`src/rtl/wb_common_pkg.sv`:
```
// Shared Wishbone definitions: cycle-type and burst-extension codes, plus the
// state encoding of the burst slave FSM.
package wb_common_pkg;

  // Cycle type identifier (wb_cti_i)
  typedef enum logic [2:0] {
    CTI_CLASSIC = 3'b000,
    CTI_CONST   = 3'b001,
    CTI_INCR    = 3'b010,
    CTI_EOB     = 3'b111
  } cti_e;

  // Burst type extension (wb_bte_i)
  typedef enum logic [1:0] {
    BTE_LINEAR = 2'b00,
    BTE_WRAP4  = 2'b01,
    BTE_WRAP8  = 2'b10,
    BTE_WRAP16 = 2'b11
  } bte_e;

  // Slave FSM states; also presented on the dbg_state output
  typedef enum logic [1:0] {
    ST_IDLE  = 2'd0,
    ST_WAIT  = 2'd1,
    ST_ACK   = 2'd2,
    ST_BURST = 2'd3
  } state_e;

  // Width of the wait-state counter (WAIT_STATES is at most 15)
  localparam int WAIT_CNT_W = 4;

endpackage

```
`src/rtl/wb_burst_addr_gen.sv`:
```
// Next-word-address generator for incrementing bursts. Only the low bits
// selected by the wrap size advance; linear bursts flag an overflow when
// stepping past the last word of the array.
module wb_burst_addr_gen
  import wb_common_pkg::*;
#(
  parameter int AIW = 4
) (
  input  logic [AIW-1:0] cur_adr,
  input  logic [1:0]     bte,
  output logic [AIW-1:0] next_adr,
  output logic           ovf
);

  logic [AIW-1:0] inc_adr;
  logic [AIW-1:0] wrap_mask;

  // Select which address bits may change, then merge the incremented bits in
  always_comb begin
    inc_adr   = cur_adr + AIW'(1);
    wrap_mask = '1;
    ovf       = 1'b0;
    case (bte)
      BTE_LINEAR: begin
        wrap_mask = '1;
        ovf       = (cur_adr == '1);
      end
      BTE_WRAP4:  wrap_mask = AIW'(3);
      BTE_WRAP8:  wrap_mask = AIW'(7);
      BTE_WRAP16: wrap_mask = AIW'(15);
      default:    wrap_mask = '1;
    endcase
    next_adr = (cur_adr & ~wrap_mask) | (inc_adr & wrap_mask);
  end

endmodule

```
`src/rtl/wb_burst_slave_mem.sv`:
```
// Wishbone B4 register-array slave with classic and incrementing-burst
// support, programmable wait states before the first beat, and error
// termination for misaligned accesses and linear bursts running off the end.
//
// Handshake: a beat completes on a cycle where cyc and stb are high and the
// FSM is in ACK or BURST; that cycle carries exactly one of ack/err, both
// combinationally gated by cyc/stb so a dropped strobe or cycle suppresses
// termination immediately. Read data is driven only on acked beats.
module wb_burst_slave_mem
  import wb_common_pkg::*;
#(
  parameter int DW          = 32,
  parameter int AW          = 32,
  parameter int DEPTH       = 16,
  parameter int WAIT_STATES = 0
) (
  input  logic            wb_clk,
  input  logic            wb_rst,
  input  logic [AW-1:0]   wb_adr_i,
  input  logic [DW-1:0]   wb_dat_i,
  input  logic [DW/8-1:0] wb_sel_i,
  input  logic            wb_we_i,
  input  logic            wb_cyc_i,
  input  logic            wb_stb_i,
  input  logic [2:0]      wb_cti_i,
  input  logic [1:0]      wb_bte_i,
  output logic [DW-1:0]   wb_dat_o,
  output logic            wb_ack_o,
  output logic            wb_err_o,
  output logic            wb_rty_o,
  output logic [1:0]      dbg_state
);

  localparam int LB  = $clog2(DW/8);
  localparam int MB  = (LB == 0) ? 1 : LB;
  localparam int AIW = $clog2(DEPTH);
  localparam logic [WAIT_CNT_W-1:0] WAIT_LAST =
    (WAIT_STATES > 0) ? WAIT_CNT_W'(WAIT_STATES - 1) : '0;

  state_e                state_q, state_d;
  logic [WAIT_CNT_W-1:0] wait_q, wait_d;
  logic [AIW-1:0]        adr_q, adr_d;
  logic                  mis_q, mis_d;
  logic                  ovf_q, ovf_d;
  logic [DW-1:0]         mem [DEPTH];

  logic [AIW-1:0] adr_idx;
  logic           adr_mis;
  logic [AIW-1:0] gen_next;
  logic           gen_ovf;
  logic           beat;
  logic           beat_err;
  logic           mem_we;
  logic           unused_adr;

  assign adr_idx    = wb_adr_i[LB+AIW-1:LB];
  assign adr_mis    = (LB == 0) ? 1'b0 : |wb_adr_i[MB-1:0];
  assign unused_adr = ^wb_adr_i;

  wb_burst_addr_gen #(
    .AIW (AIW)
  ) u_addr_gen (
    .cur_adr  (adr_q),
    .bte      (wb_bte_i),
    .next_adr (gen_next),
    .ovf      (gen_ovf)
  );

  // Termination and read-data decode from the registered beat context
  always_comb begin
    beat     = wb_cyc_i & wb_stb_i & ((state_q == ST_ACK) | (state_q == ST_BURST));
    beat_err = mis_q | ovf_q;
    wb_ack_o = beat & ~beat_err;
    wb_err_o = beat & beat_err;
    wb_rty_o = 1'b0;
    mem_we   = wb_ack_o & wb_we_i;
    wb_dat_o = wb_ack_o ? mem[adr_q] : '0;
    dbg_state = state_q;
  end

  // Next-state logic: capture the access in IDLE, count wait states, then
  // terminate once (classic) or every strobed cycle (incrementing burst)
  always_comb begin
    state_d = state_q;
    wait_d  = wait_q;
    adr_d   = adr_q;
    mis_d   = mis_q;
    ovf_d   = ovf_q;
    case (state_q)
      ST_IDLE: begin
        if (wb_cyc_i && wb_stb_i) begin
          adr_d   = adr_idx;
          mis_d   = adr_mis;
          ovf_d   = 1'b0;
          wait_d  = '0;
          state_d = (WAIT_STATES > 0) ? ST_WAIT : ST_ACK;
        end
      end
      ST_WAIT: begin
        if (!wb_cyc_i) begin
          state_d = ST_IDLE;
          wait_d  = '0;
        end else if (wait_q == WAIT_LAST) begin
          state_d = ST_ACK;
          wait_d  = '0;
        end else begin
          wait_d = wait_q + 1'b1;
        end
      end
      ST_ACK, ST_BURST: begin
        if (!wb_cyc_i) begin
          state_d = ST_IDLE;
        end else if (wb_stb_i) begin
          if (wb_cti_i == CTI_INCR) begin
            state_d = ST_BURST;
            adr_d   = gen_next;
            ovf_d   = ovf_q | gen_ovf;
          end else begin
            state_d = ST_IDLE;
          end
        end
      end
      default: state_d = ST_IDLE;
    endcase
  end

  // FSM and beat-context registers
  always_ff @(posedge wb_clk or negedge wb_rst) begin
    if (!wb_rst) begin
      state_q <= ST_IDLE;
      wait_q  <= '0;
      adr_q   <= '0;
      mis_q   <= 1'b0;
      ovf_q   <= 1'b0;
    end else begin
      state_q <= state_d;
      wait_q  <= wait_d;
      adr_q   <= adr_d;
      mis_q   <= mis_d;
      ovf_q   <= ovf_d;
    end
  end

  // Storage: byte-lane masked writes on acked write beats only
  always_ff @(posedge wb_clk or negedge wb_rst) begin
    if (!wb_rst) begin
      for (int i = 0; i < DEPTH; i++) mem[i] <= '0;
    end else if (mem_we) begin
      for (int b = 0; b < DW/8; b++) begin
        if (wb_sel_i[b]) mem[adr_q][8*b +: 8] <= wb_dat_i[8*b +: 8];
      end
    end
  end

endmodule
```
`config.mk`:
```
export PLATFORM = ihp-sg13g2
export DESIGN_NAME = wb_burst_slave_mem
export DESIGN_NICKNAME = d
export VERILOG_FILES = /design/src/rtl/wb_common_pkg.sv /design/src/rtl/wb_burst_addr_gen.sv /design/src/rtl/wb_burst_slave_mem.sv
export SDC_FILE = /design/constraint.sdc
export NUM_CORES = 1
export LEC_CHECK = 0
export BUFFER_PORTS_ARGS = -buffer_cell sg13g2_buf_2
export CAP_MARGIN = 0
export CORE_ASPECT_RATIO = 0.5
export CORE_MARGIN = 18
export CORE_UTILIZATION = 45
export CTS_BUF_LIST = sg13g2_buf_4 sg13g2_buf_8 sg13g2_buf_16
export CTS_CLUSTER_DIAMETER = 60
export DETAILED_ROUTE_END_ITERATION = 10
export PLACE_DENSITY_LB_ADDON = 0.12
export SKIP_LAST_GASP = 1
export SYNTH_ARGS = -nofsm -noshare
export SYNTH_HDL_FRONTEND = slang
export SYNTH_SLANG_ARGS = --single-unit
```
`constraint.sdc`:
```
create_clock -name wb_clk -period 3.1 [get_ports wb_clk]
set_clock_uncertainty 0.2 [all_clocks]
set_input_delay 0.155 -clock wb_clk [delete_from_list [all_inputs] [get_ports wb_clk]]
set_output_delay 0.155 -clock wb_clk [all_outputs]
set_load 0.01 [all_outputs]
```
# Word level (Yosys, flattened, before mapping)
# Index checks and enable logic that the tools add are counted.
# word_totals
regBits,524
inputBits,78
# classes
n_lt_le_gt_ge,2
bitwise,14
n_addsub,2
eq_ne,14
mux,46
n_reduce_logical,14
# ops
operator,count
512-bit two-way mux,7
512-bit bitwise mux,4
32-bit demux with 4-bit select,4
32-bit binary-select mux with 4-bit select,1
32-bit two-way mux,4
4-bit two-way mux,7
24-bit two-way mux,1
16-bit two-way mux,1
4-bit one-hot mux with 2 select lines,2
2-bit two-way mux,6
4-bit one-hot mux with 3 select lines,1
4-bit by 1-bit adder with 4-bit output (second input constant),2
4-bit bitwise AND,2
2-bit == test (second input constant),4
8-bit two-way mux,1
2-bit inequality test (second input constant),4
3-bit inequality test (second input constant),2
2-bit one-hot mux with 3 select lines,1
2-bit OR reduction,3
1-bit bitwise AND,5
5-bit >= comparator (second input constant),1
5-bit by 1-bit less-than comparator with 1-bit output (second input constant),1
1-bit two-way mux,5
4-bit inverter with 5-bit output,1
other kinds (15),22

# Longest topological paths before layout
# Gate-level depths: netlist of run 1.
# logic_depth
depth_word,16
ltp_mapped,9
depth_no_buf,4

# Hierarchy
# From an unflattened synthesis of run 1, not the netlist that was laid out.
# hier_totals
hier_cells,1673
area_unflattened_um2,45471.3
# modules_own_cells
mod,area_each_um2,instances,seq_area_each_um2,cells_per_inst
wb_burst_slave_mem,45357.0,1,25670.1,1662
wb_burst_addr_gen,114.3,1,0.0,11

# Worst setup path after synthesis of run 1
# Ideal clock, no wire load.
# synth_timing
path_type,register to register
start,"reg state_q[1], in the netlist dbg_state[1]"
end,reg mem[368] (netlist name)
setup_slack_ps,1627
required_ps,2782
path_stages_with_launch,10
arrival_ps,1155
cell_sequence,dfrbpq_1 -> buf_8 -> nand3_1 -> buf_4 -> or4_1 -> buf_8 -> buf_16 -> or2_1 -> buf_8 -> mux2_1
# synth_via
elab_chain_len,5
elab_cells_between_ends,6
cone_classes,eq/ne (2); bitwise (4)
# synth_rtl
item,line_no,source
start: declaration,wb_burst_slave_mem.sv:40,"state_e state_q, state_d;"
start signal: assignment,wb_burst_slave_mem.sv:136,state_q <= state_d;
2-bit == test,wb_burst_slave_mem.sv:71,beat = wb_cyc_i & wb_stb_i & ((state_q == ST_ACK) | (state_q == ST_BURST));
1-bit OR (*),wb_burst_slave_mem.sv:71,
1-bit bitwise AND (*),wb_burst_slave_mem.sv:71,
1-bit bitwise AND (*),wb_burst_slave_mem.sv:73,wb_ack_o = beat & ~beat_err;
1-bit bitwise AND (*),wb_burst_slave_mem.sv:76,mem_we = wb_ack_o & wb_we_i;
end signal: indexed assignment,wb_burst_slave_mem.sv:150,if (wb_sel_i[b]) mem[adr_q][8*b +: 8] <= wb_dat_i[8*b +: 8];
end: declaration,wb_burst_slave_mem.sv:45,logic [DW-1:0] mem [DEPTH];
# Mark *: on every way between the ends. The rest lies on a longest branch, timed or not.
# A chain may end at the register's enable or synchronous reset.

# Final worst setup path of run 1
# layout_timing
start,in wb_cyc_i
end,out wb_dat_o[0]
# layout_via
elab_chain_len,4
# layout_rtl
item,line_no,source
start: declaration,wb_burst_slave_mem.sv:23,"input logic wb_cyc_i,"
1-bit bitwise AND (2 in a row),wb_burst_slave_mem.sv:71,
1-bit bitwise AND,wb_burst_slave_mem.sv:73,
32-bit two-way mux,wb_burst_slave_mem.sv:77,wb_dat_o = wb_ack_o ? mem[adr_q] : '0;
end: declaration,wb_burst_slave_mem.sv:27,"output logic [DW-1:0] wb_dat_o,"
# No other way between the ends.

==> results by group, run 1 <==
Placed design
  • # port buffers: 87
  • Final HPWL from detailed placement: between 60000 and 70000 µm
  • DP Area: 45000 µm²
  • GPL Wtd Cong: between 0.4 and 0.5

Final layout
  • Final instance area: around 50000 µm²
  • Antenna cell count: 0
  • Final net count: 1976
  • Commonest non-fill, non-tap cell in the layout: dfrbpq_1
  • Commonest cells after routing, fill and taps aside: dfrbpq_1, mux2_1, buf_1
  • P&R area growth vs syn: 11.2%
  • Share of cells above drive strength 1: 0.126
  • Fill cells: 4898

STA
  • Pins Over Slew Limit: 0
  • Worst-margin pin slew: 0.705 ns
  • Max-slew headroom at the worst pin: 0.719
  • TNS Setup: 0 ns
  • Endpoints failing hold: 0
  • Count of final setup violators: 0
  • Max-fanout violation count: 1
  • Final Critical Period: approximately 2.7 ns
  • Max Clk Rate: approximately 0.37 GHz
  • Period Utilization, post-route: 0.871
  • RSZ-0062 raised after global routing: no

Detailed routing
  • Final ANT Viol Nets: 0
  • Vias after detailed routing: 14100
  • Final WL: 82700 µm
  • Vias/cell: 7.37
  • Routed wl Metal3: 38900 µm
  • WL Metal4: 1170 µm
  • Average wire per cell in the routed design: between 40 and 50 µm
  • Metal2 Wirelength: between 40000 and 50000 µm
  • DRT Pass-1 Iters: 4
  • DR iter-0 viols: 591
  • DRC viols: 0

Yosys
  • Syn nets: about 1700
  • Sequential area share after synthesis: 0.569
  • Post-Syn Area: 45100 µm²
  • Yosys reg bits: 524
  • Top cell type's share of synthesized area: 0.569
  • Yosys warning count: 1
  • Cell variety after synth: 31
  • Synth Instances: 1651
  • Top post-synthesis cells by area: dfrbpq_1, mux2_1, mux4_1
  • Area leader, netlist: dfrbpq_1
  • Mapped Avg Cell Area: 27.3 µm²

Pwr
  • Leakage: 3.40 µW
  • Clock share of power: 0.358
  • PD cells: 372 nW/µm²
  • Comb pwr share: 0.121
  • Sw frac: 0.165
  • Int Power: 15600 µW
  • Max VDD drop: 6.57 mV
  • Switching pwr: 3080 µW
  • Sequential fraction of design power: 0.521

Floorplanning
  • IO Pins: roughly 120
  • CORE AREA: 98100 µm²
  • Initial Utilization: 0.460
  • Die Wd: 484 µm
  • Rows: 58
  • Die H: 260 µm
  • Die Area: approximately 130000 µm²
  • N_taps: 0

Critical path
  • Crit-path cells: dlygate4sd3_1, buf_2, nand3_1, nor4_1, buf_1, buf_1, a22oi_1, nand2_1, buf_2
  • CP top delay family: buffers and inverters
  • CP max stage delay: 0.59 ns
  • CP Launch Point: wb_cyc_i
  • Crit path buffers/inverters: 5
  • Worst Path Arrival: 2.34 ns
  • Crit path kind: in2out
  • Stages on worst setup path: 9
  • Worst EP required: 2.74 ns
  • Setup crit end: wb_dat_o[0]
  • CP Capture Type: output pin
  • R2r endpoint: mem[15]$_DFFE_PN0P_
  • R2R setup slack: 0.84 ns
  • Slowest cell on the critical path: nor4_1
  • Worst Setup Start Kind: primary input
  • Worst reg2reg path depth: 6
  • CP max FO: 8
  • Launching point of the worst reg2reg path: adr_q[0]$_DFFE_PN0P_

Clock tree
  • H-tree depth: 4
  • PostCTS Resize Cnt: 0
  • Clock slew at reported path FFs: 0.02 ns
  • Clock latency on the worst-skew pair: 0.32 ns
  • CTS Sinks: 524
  • Cts-stage hold buffer count: 47
  • Bufs on Longest Clock Path: 3
  • CTS Buf Count: between 80 and 90
  • Postcts setup bufs: 0
  • CTS tree: built
  • Clk Tree Root Cell: buf_16

Global routing
  • Initial antenna violation count: 0
  • Number of global-route vias before repair: between 15000 and 20000
  • Total global routing overflow: 0
  • Global-route wire length before repair: around 130000 µm
  • Global router's overall resource usage: 0.0844
  • Pin count of the biggest net entering global routing: 17

Flow run
  • Max Cap Viol: 0

Status
  • Failing checks: fanout limit
  • Status: complete, but fails checks

Worst hold path
  • Hold Path Class: in2async
through the flow:
step | utilization | total power, µW | hold WS [ns] | std cells | setup WS, ns
after global placement | 0.459 | 12000 | 0.0926 | 1766 | 0.755
after detailed placement | 0.459 | 12000 | 0.102 | 1766 | 0.772
after floorplan | - | 11600 | 0.0520 | 1651 | 1.63
after global routing | 0.512 | 19100 | 0.0181 | 1911 | 0.242
after CTS | 0.512 | 18700 | 0.00561 | 1911 | 0.369
final | 0.512 | 18700 | 0.0408 | 1911 | 0.401
registers in the layout, summed over array words and instances (netlist names):
name and count:
adr_q 4, dbg_state 2, mem 512, mis_q 1, ovf_q 1, wait_q 4
cells by family after synthesis:
kind of cell           after synthesis  synth area share
AND/OR/NAND/NOR                    179            0.0364
other                                1          0.000161
buffers and inverters              221            0.0603
flip-flops                         524             0.569
multiplexers                       642             0.315
AO/OA/AOI/OAI                       84            0.0194
synth_stat cells, drive strengths merged:
cell,count
nor2b,5
nand2b,4
or3,1
nor4,4
nand3,14
or4,3
tielo,1
and3,3
mux2,514
nor2,63
a21oi,11
o21ai,10
or2,10
dfrbpq,524
a22oi,63
nand2,51
and4,1
inv,9
nand3b,1
and2,5
buf,212
nor3,7
mux4,128
nand4,7
worst min path at each step:
stage                                from                     to  depth (start not counted)
finish                             wb_rst   mem[392]$_DFFE_PN0P_                          2
global route                       wb_rst   mem[392]$_DFFE_PN0P_                          2
CTS                                wb_rst   mem[392]$_DFFE_PN0P_                          2
detailed placement      ovf_q$_DFFE_PN0P_      ovf_q$_DFFE_PN0P_                          2
global placement    wait_q[3]$_DFFE_PN0P_  wait_q[3]$_DFFE_PN0P_                          2
floorplan                          wb_rst   adr_q[0]$_DFFE_PN0P_                          0
area by class of cell:
type / count / area (µm²) / area share
sequential: 524 / 25700 / 0.512
tie: 1 / 7.26 / 0.000145
multi-input combinational: 905 / 16700 / 0.333
inverter: 9 / 49.0 / 0.000976
clock inverter: 1 / 10.9 / 0.000217
timing repair buffer: 374 / 3330 / 0.0663
clock buffer: 97 / 4400 / 0.0877
routing by layer:
layer,share of wire,GRT usage
Metal2,0.51,0.194
Metal3,0.47,0.146
Metal4,0.014,0.00212
Metal5,0.00059,0
power groups by stage:
stage	clock network (µW)	registers (µW)	logic (µW)
after global placement	0	9780	2200
after global routing	6980	9750	2370
after detailed placement	0	9800	2220
final	6680	9730	2260
after CTS	6720	9730	2270
after floorplan	0	9740	1840
Power figures use the tool's default switching activity.
==> run 2: changes to the inputs <==
REMOVE_ABC_BUFFERS = 1   (was default)
==> results by group, run 2 (synthesis gave the netlist of run 1 again) <==
Status
  • Status: complete, but fails checks
  • Failing checks: fanout limit

Floorplanning
  • CORE AREA: 98100 µm²
  • Rows: 58
  • Initial Utilization: 0.460
  • Die Area: 126000 µm²
  • N_taps: 0
  • Die H: 260 µm
  • IO Pins: 115
  • Die Wd: 484 µm

Placed design
  • Final HPWL from detailed placement: ~61000 µm
  • GPL Wtd Cong: 0.446
  • # port buffers: 87
  • DP Area: 45000 µm²
  • Place WS: between 0.6 and 0.7 ns

Final layout
  • Commonest cells after routing, fill and taps aside: dfrbpq_1, mux2_1, buf_1
  • Post-Route Utilization: 0.511
  • Largest registers: mem (512), adr_q (4), wait_q (4)
  • P&R area growth vs syn: 11.1%
  • Antenna cell count: 0
  • Commonest non-fill, non-tap cell in the layout: dfrbpq_1
  • Share of cells above drive strength 1: 0.122
  • Register area: 25700 µm²
  • Final instance area: 50100 µm²
  • Multi-input gate area: 16700 µm²
  • Final net count: 1971
  • Fill cells: 4895
  • Number of flip-flops in the largest register: 512
  • Largest register by flop count: mem

Pwr
  • Int Power: ~16000 µW
  • Switching pwr: between 3000 and 4000 µW
  • PD cells: 373 nW/µm²
  • Leakage: 3.40 µW
  • Sequential fraction of design power: 0.520
  • Max VDD drop: 6.26 mV
  • Sw frac: 0.166
  • Clock share of power: 0.359
  • Comb pwr share: 0.121

Clock tree
  • H-tree depth: 4
  • CTS Sinks: 524
  • Bufs on Longest Clock Path: 3
  • Clock latency on the worst-skew pair: 0.33 ns
  • Clk Tree Root Cell: buf_16
  • Postcts setup bufs: 0
  • CTS Buf Count: 83
  • CTS tree: built
  • Clock slew at reported path FFs: 0.02 ns

Detailed routing
  • Average wire per cell in the routed design: 45.1 µm
  • DRC viols: 0
  • DR iter-0 viols: roughly 550
  • DRT Pass-1 Iters: 4
  • Vias after detailed routing: 14200
  • Vias/cell: 7.45
  • Final WL: 86000 µm
  • Final ANT Viol Nets: 0

Global routing
  • Pin count of the biggest net entering global routing: 17
  • Global router's overall resource usage: 0.0874
  • Initial antenna violation count: 0
  • Number of global-route vias before repair: approximately 16000
  • Global-route wire length before repair: 129000 µm
  • Total global routing overflow: 0

Critical path
  • R2r endpoint: mem[57]$_DFFE_PN0P_
  • Slowest cell on the critical path: nor4_1
  • Launching point of the worst reg2reg path: adr_q[1]$_DFFE_PN0P_
  • Crit path kind: in2out
  • CP top delay family: buffers and inverters
  • Worst EP required: approximately 2.7 ns
  • CP max stage delay: 0.48 ns
  • CP Capture Type: output pin
  • Worst reg2reg path depth: 6
  • CP max FO: 8
  • R2R setup slack: 0.74 ns
  • Crit-path cells: dlygate4sd3_1, buf_2, nand3_1, nor4_1, buf_1, buf_1, a22oi_1, nand2_1, buf_2
  • CP Launch Point: wb_stb_i
  • Setup crit end: wb_dat_o[4]
  • Crit path buffers/inverters: 5
  • Stages on worst setup path: 9
  • Worst Path Arrival: between 2 and 2.5 ns
  • Worst Setup Start Kind: primary input

STA
  • Max-slew headroom at the worst pin: 0.723
  • RSZ-0062 raised after global routing: no
  • Final Critical Period: 2.74 ns
  • Max-fanout violation count: 1
  • Count of final setup violators: 0
  • Endpoints failing hold: 0
  • Period Utilization, post-route: 0.885
  • Post-route setup slack: 0.357 ns
  • Max Clk Rate: about 0.36 GHz
  • Worst-margin pin slew: 0.695 ns
  • Pins Over Slew Limit: 0

Flow run
  • Max Cap Viol: 0

Worst hold path
  • Hold Path Class: in2reg
run 2: cell count changes in the layout (fill, tap and decap cells not counted):
| cell | before | now |
|---|---|---|
| buf_2 | 99 | 91 |
| buf_1 | 227 | 231 |
| buf_8 | 0 | 1 |
| dlygate4sd3_1 | 47 | 46 |
| inv_1 | 9 | 10 |
| inv_4 | 1 | 0 |
run 2: routing by layer:
layer / part of all wire / global-route usage / routed length, µm
Metal4: 0.014 / 0.000993 / 1200
Metal2: 0.52 / 0.206 / 44600
Metal3: 0.47 / 0.148 / 40100
Metal5: 0.00056 / 0 / 48
run 2: how the worst min path moves through the flow:
stage,slack (ns),from,endpoint,depth (start not counted)
floorplan,0.05,wb_rst,adr_q[0]$_DFFE_PN0P_,0
global route,0.05,wb_cti_i[2],adr_q[1]$_DFFE_PN0P_,5
global placement,0.09,ovf_q$_DFFE_PN0P_,ovf_q$_DFFE_PN0P_,2
finish,0.07,wb_cti_i[0],adr_q[1]$_DFFE_PN0P_,5
detailed placement,0.1,ovf_q$_DFFE_PN0P_,ovf_q$_DFFE_PN0P_,2
CTS,0.01,wb_cti_i[0],adr_q[1]$_DFFE_PN0P_,5
run 2: what timing repair did:
item | 4_1_cts | 5_1_grt
hold buffers | 46 | 0
hold endpoints to repair | 296 | 0
gates resized for setup | 0 | 0
run 2: layout make-up:
| class | count | share of cell area |
|---|---|---|
| Sequential cell | 524 | 0.512 |
| Clock buffer | 98 | 0.0882 |
| Multi-Input combinational cell | 905 | 0.333 |
| Tie cell | 1 | 0.000145 |
| Timing Repair Buffer | 369 | 0.0652 |
| Inverter | 9 | 0.000977 |
| Clock inverter | 1 | 0.000109 |
run 2: worst min-delay path, stage by stage:
cell,delay [ns]
buf_2,0.05
nor2_1,0.07
and3_1,0.14
nand3_1,0.06
nand3_1,0.07
run 2: power groups by stage:
stage          registers (µW)  logic, µW  clock network (µW)
3_3_place_gp             9770       2210                   0
3_5_place_dp             9790       2230                   0
2_1_floorplan           10000       2300                   0
5_1_grt                  9740       2370                6990
6_report                 9720       2260                6710
4_1_cts                  9720       2270                6750
run 2: through the flow:
step	instances	total power, µW	setup TNS (ns)	hold slack, ns
final	1907	18700	0	0.0686
after global routing	1907	19100	0	0.0454
after floorplan	1439	12300	-1215.01	0.0463
after CTS	1907	18700	0	0.0132
after global placement	1762	12000	0	0.0912
after detailed placement	1762	12000	0	0.0955
==> run 3: changes to the inputs <==
--- a/constraint.sdc
+++ b/constraint.sdc
@@ -3,3 +3,3 @@
 set_input_delay 0.155 -clock wb_clk [delete_from_list [all_inputs] [get_ports wb_clk]]
 set_output_delay 0.155 -clock wb_clk [all_outputs]
-set_load 0.01 [all_outputs]
+set_load 0.1 [all_outputs]
==> results by group, run 3 (synthesis gave the netlist of run 1 again) <==
Status
  • Status: complete, but fails checks
  • Failing checks: fanout limit

Floorplanning
  • N_taps: 0
  • Initial Utilization: 0.460
  • Die Wd: 484 µm
  • CORE AREA: 98100 µm²
  • Die Area: 126000 µm²
  • Rows: 58
  • IO Pins: ~120
  • Die H: 260 µm

STA
  • Max-fanout violation count: 1
  • Pins Over Slew Limit: 0
  • Count of final setup violators: 0
  • Max-slew headroom at the worst pin: 0.726
  • RSZ-0062 raised after global routing: no
  • Period Utilization, post-route: 0.923
  • Worst-margin pin slew: 0.686 ns
  • Endpoints failing hold: 0
  • Final Critical Period: roughly 2.9 ns
  • Max Clk Rate: 0.350 GHz
  • Fin Hold WS: 0.0543 ns

Placed design
  • DP Area: 45000 µm²
  • GPL Wtd Cong: 0.446
  • Final HPWL from detailed placement: between 60000 and 70000 µm
  • # port buffers: 87

Detailed routing
  • DR iter-0 viols: 595
  • Final ANT Viol Nets: 0
  • Average wire per cell in the routed design: between 40 and 50 µm
  • Vias/cell: 7.37
  • DRC viols: 0
  • Metal2 Wirelength: between 40000 and 50000 µm
  • Vias after detailed routing: around 14000
  • Final WL: roughly 84000 µm
  • WL Metal4: roughly 1100 µm
  • Routed wl Metal3: ~39000 µm
  • DRT Pass-1 Iters: 4

Final layout
  • Register area: about 26000 µm²
  • Antenna cell count: 0
  • P&R area growth vs syn: 11.2%
  • Largest register by flop count: mem
  • Share of cells above drive strength 1: 0.125
  • Multi-input gate area: around 17000 µm²
  • Commonest non-fill, non-tap cell in the layout: dfrbpq_1
  • Fill cells: 4946
  • Number of flip-flops in the largest register: approximately 510
  • Final net count: 1972
  • Largest registers: mem (512), adr_q (4), wait_q (4)
  • Commonest cells after routing, fill and taps aside: dfrbpq_1, mux2_1, buf_1
  • Final instance area: between 50000 and 60000 µm²

Critical path
  • Worst EP required: 2.74 ns
  • R2r endpoint: mem[51]$_DFFE_PN0P_
  • Crit path kind: in2out
  • Worst Path Arrival: 2.51 ns
  • Launching point of the worst reg2reg path: adr_q[1]$_DFFE_PN0P_
  • CP Capture Type: output pin
  • CP max FO: 8
  • R2R setup slack: roughly 0.84 ns
  • Worst reg2reg path depth: 6
  • Worst Setup Start Kind: primary input

Pwr
  • Max VDD drop: between 5 and 6 mV
  • PD cells: 372 nW/µm²
  • Leakage: 3.39 µW

Global routing
  • Pin count of the biggest net entering global routing: 17
  • Global-route wire length before repair: 127000 µm
  • Initial antenna violation count: 0
  • Number of global-route vias before repair: 15900
  • Total global routing overflow: 0
  • Global router's overall resource usage: 0.0857

Clock tree
  • Bufs on Longest Clock Path: 3
  • H-tree depth: 4
  • Clk Tree Root Cell: buf_16
  • CTS Sinks: between 500 and 600
  • CTS tree: built
  • Clock latency on the worst-skew pair: 0.32 ns
  • Clock slew at reported path FFs: 0.02 ns
  • CTS Buf Count: 83

Worst hold path
  • Hold Path Class: in2async

Flow run
  • Max Cap Viol: 0
run 3: worst max path at each step:
stage	from	to	slack (ns)	cells past startpoint
3_3_place_gp	wb_stb_i	wb_dat_o[11]	0.69	8
3_5_place_dp	wb_stb_i	wb_dat_o[11]	0.65	8
4_1_cts	adr_q[0]$_DFFE_PN0P_	wb_dat_o[4]	0.28	9
5_1_grt	wb_stb_i	wb_dat_o[11]	0.08	9
2_1_floorplan	adr_q[1]$_DFFE_PN0P_	mem[160]$_DFFE_PN0P_	-2.70	4
6_report	wb_stb_i	wb_dat_o[11]	0.24	9
run 3: timing repair:
action	in CTS	in global routing
gates resized for setup	0	0
hold buffers	46	0
setup buffers	0	0
hold endpoints to repair	283	0
run 3: critical path, stage by stage:
cell           delay (ns)
dlygate4sd3_1        0.35
buf_2                0.12
nand3_1              0.30
nor4_1               0.44
buf_1                0.26
buf_1                0.26
a22oi_1              0.19
o21ai_1              0.15
buf_2                0.28
run 3: per-layer routing:
metal   up-vias  part of all wire  track usage
Metal1     7060                 -            -
Metal2     6821              0.52        0.201
Metal3      170              0.47        0.146
Metal4        5             0.013     0.000861
Metal5        -           0.00052            0
run 3: stage by stage:
| stage | cells | total power [µW] | setup slack (ns) | setup TNS (ns) | util |
|---|---|---|---|---|---|
| after floorplan | 1439 | 12400 | -2.70 | -1228.01 | - |
| after global placement | 1763 | 12000 | 0.690 | 0 | 0.459 |
| after detailed placement | 1763 | 12000 | 0.654 | 0 | 0.459 |
| after CTS | 1908 | 18700 | 0.285 | 0 | 0.512 |
| after global routing | 1908 | 19100 | 0.0823 | 0 | 0.512 |
| final | 1908 | 18700 | 0.240 | 0 | 0.512 |
run 3: cell type report:
| class | count | share of cell area |
|---|---|---|
| clock buffers | 98 | 0.0882 |
| clock inverters | 1 | 0.000108 |
| inverters | 9 | 0.000976 |
| repair buffers | 370 | 0.0657 |
| flip-flops and latches | 524 | 0.512 |
| multi-input cells | 905 | 0.333 |
| tie cells | 1 | 0.000145 |
run 3: power by group:
part,internal [µW],total [µW],switching (µW)
sequential,9600,9720,120
combinational,1440,2280,840
clock,4560,6690,2120
total,15600,18700,3080
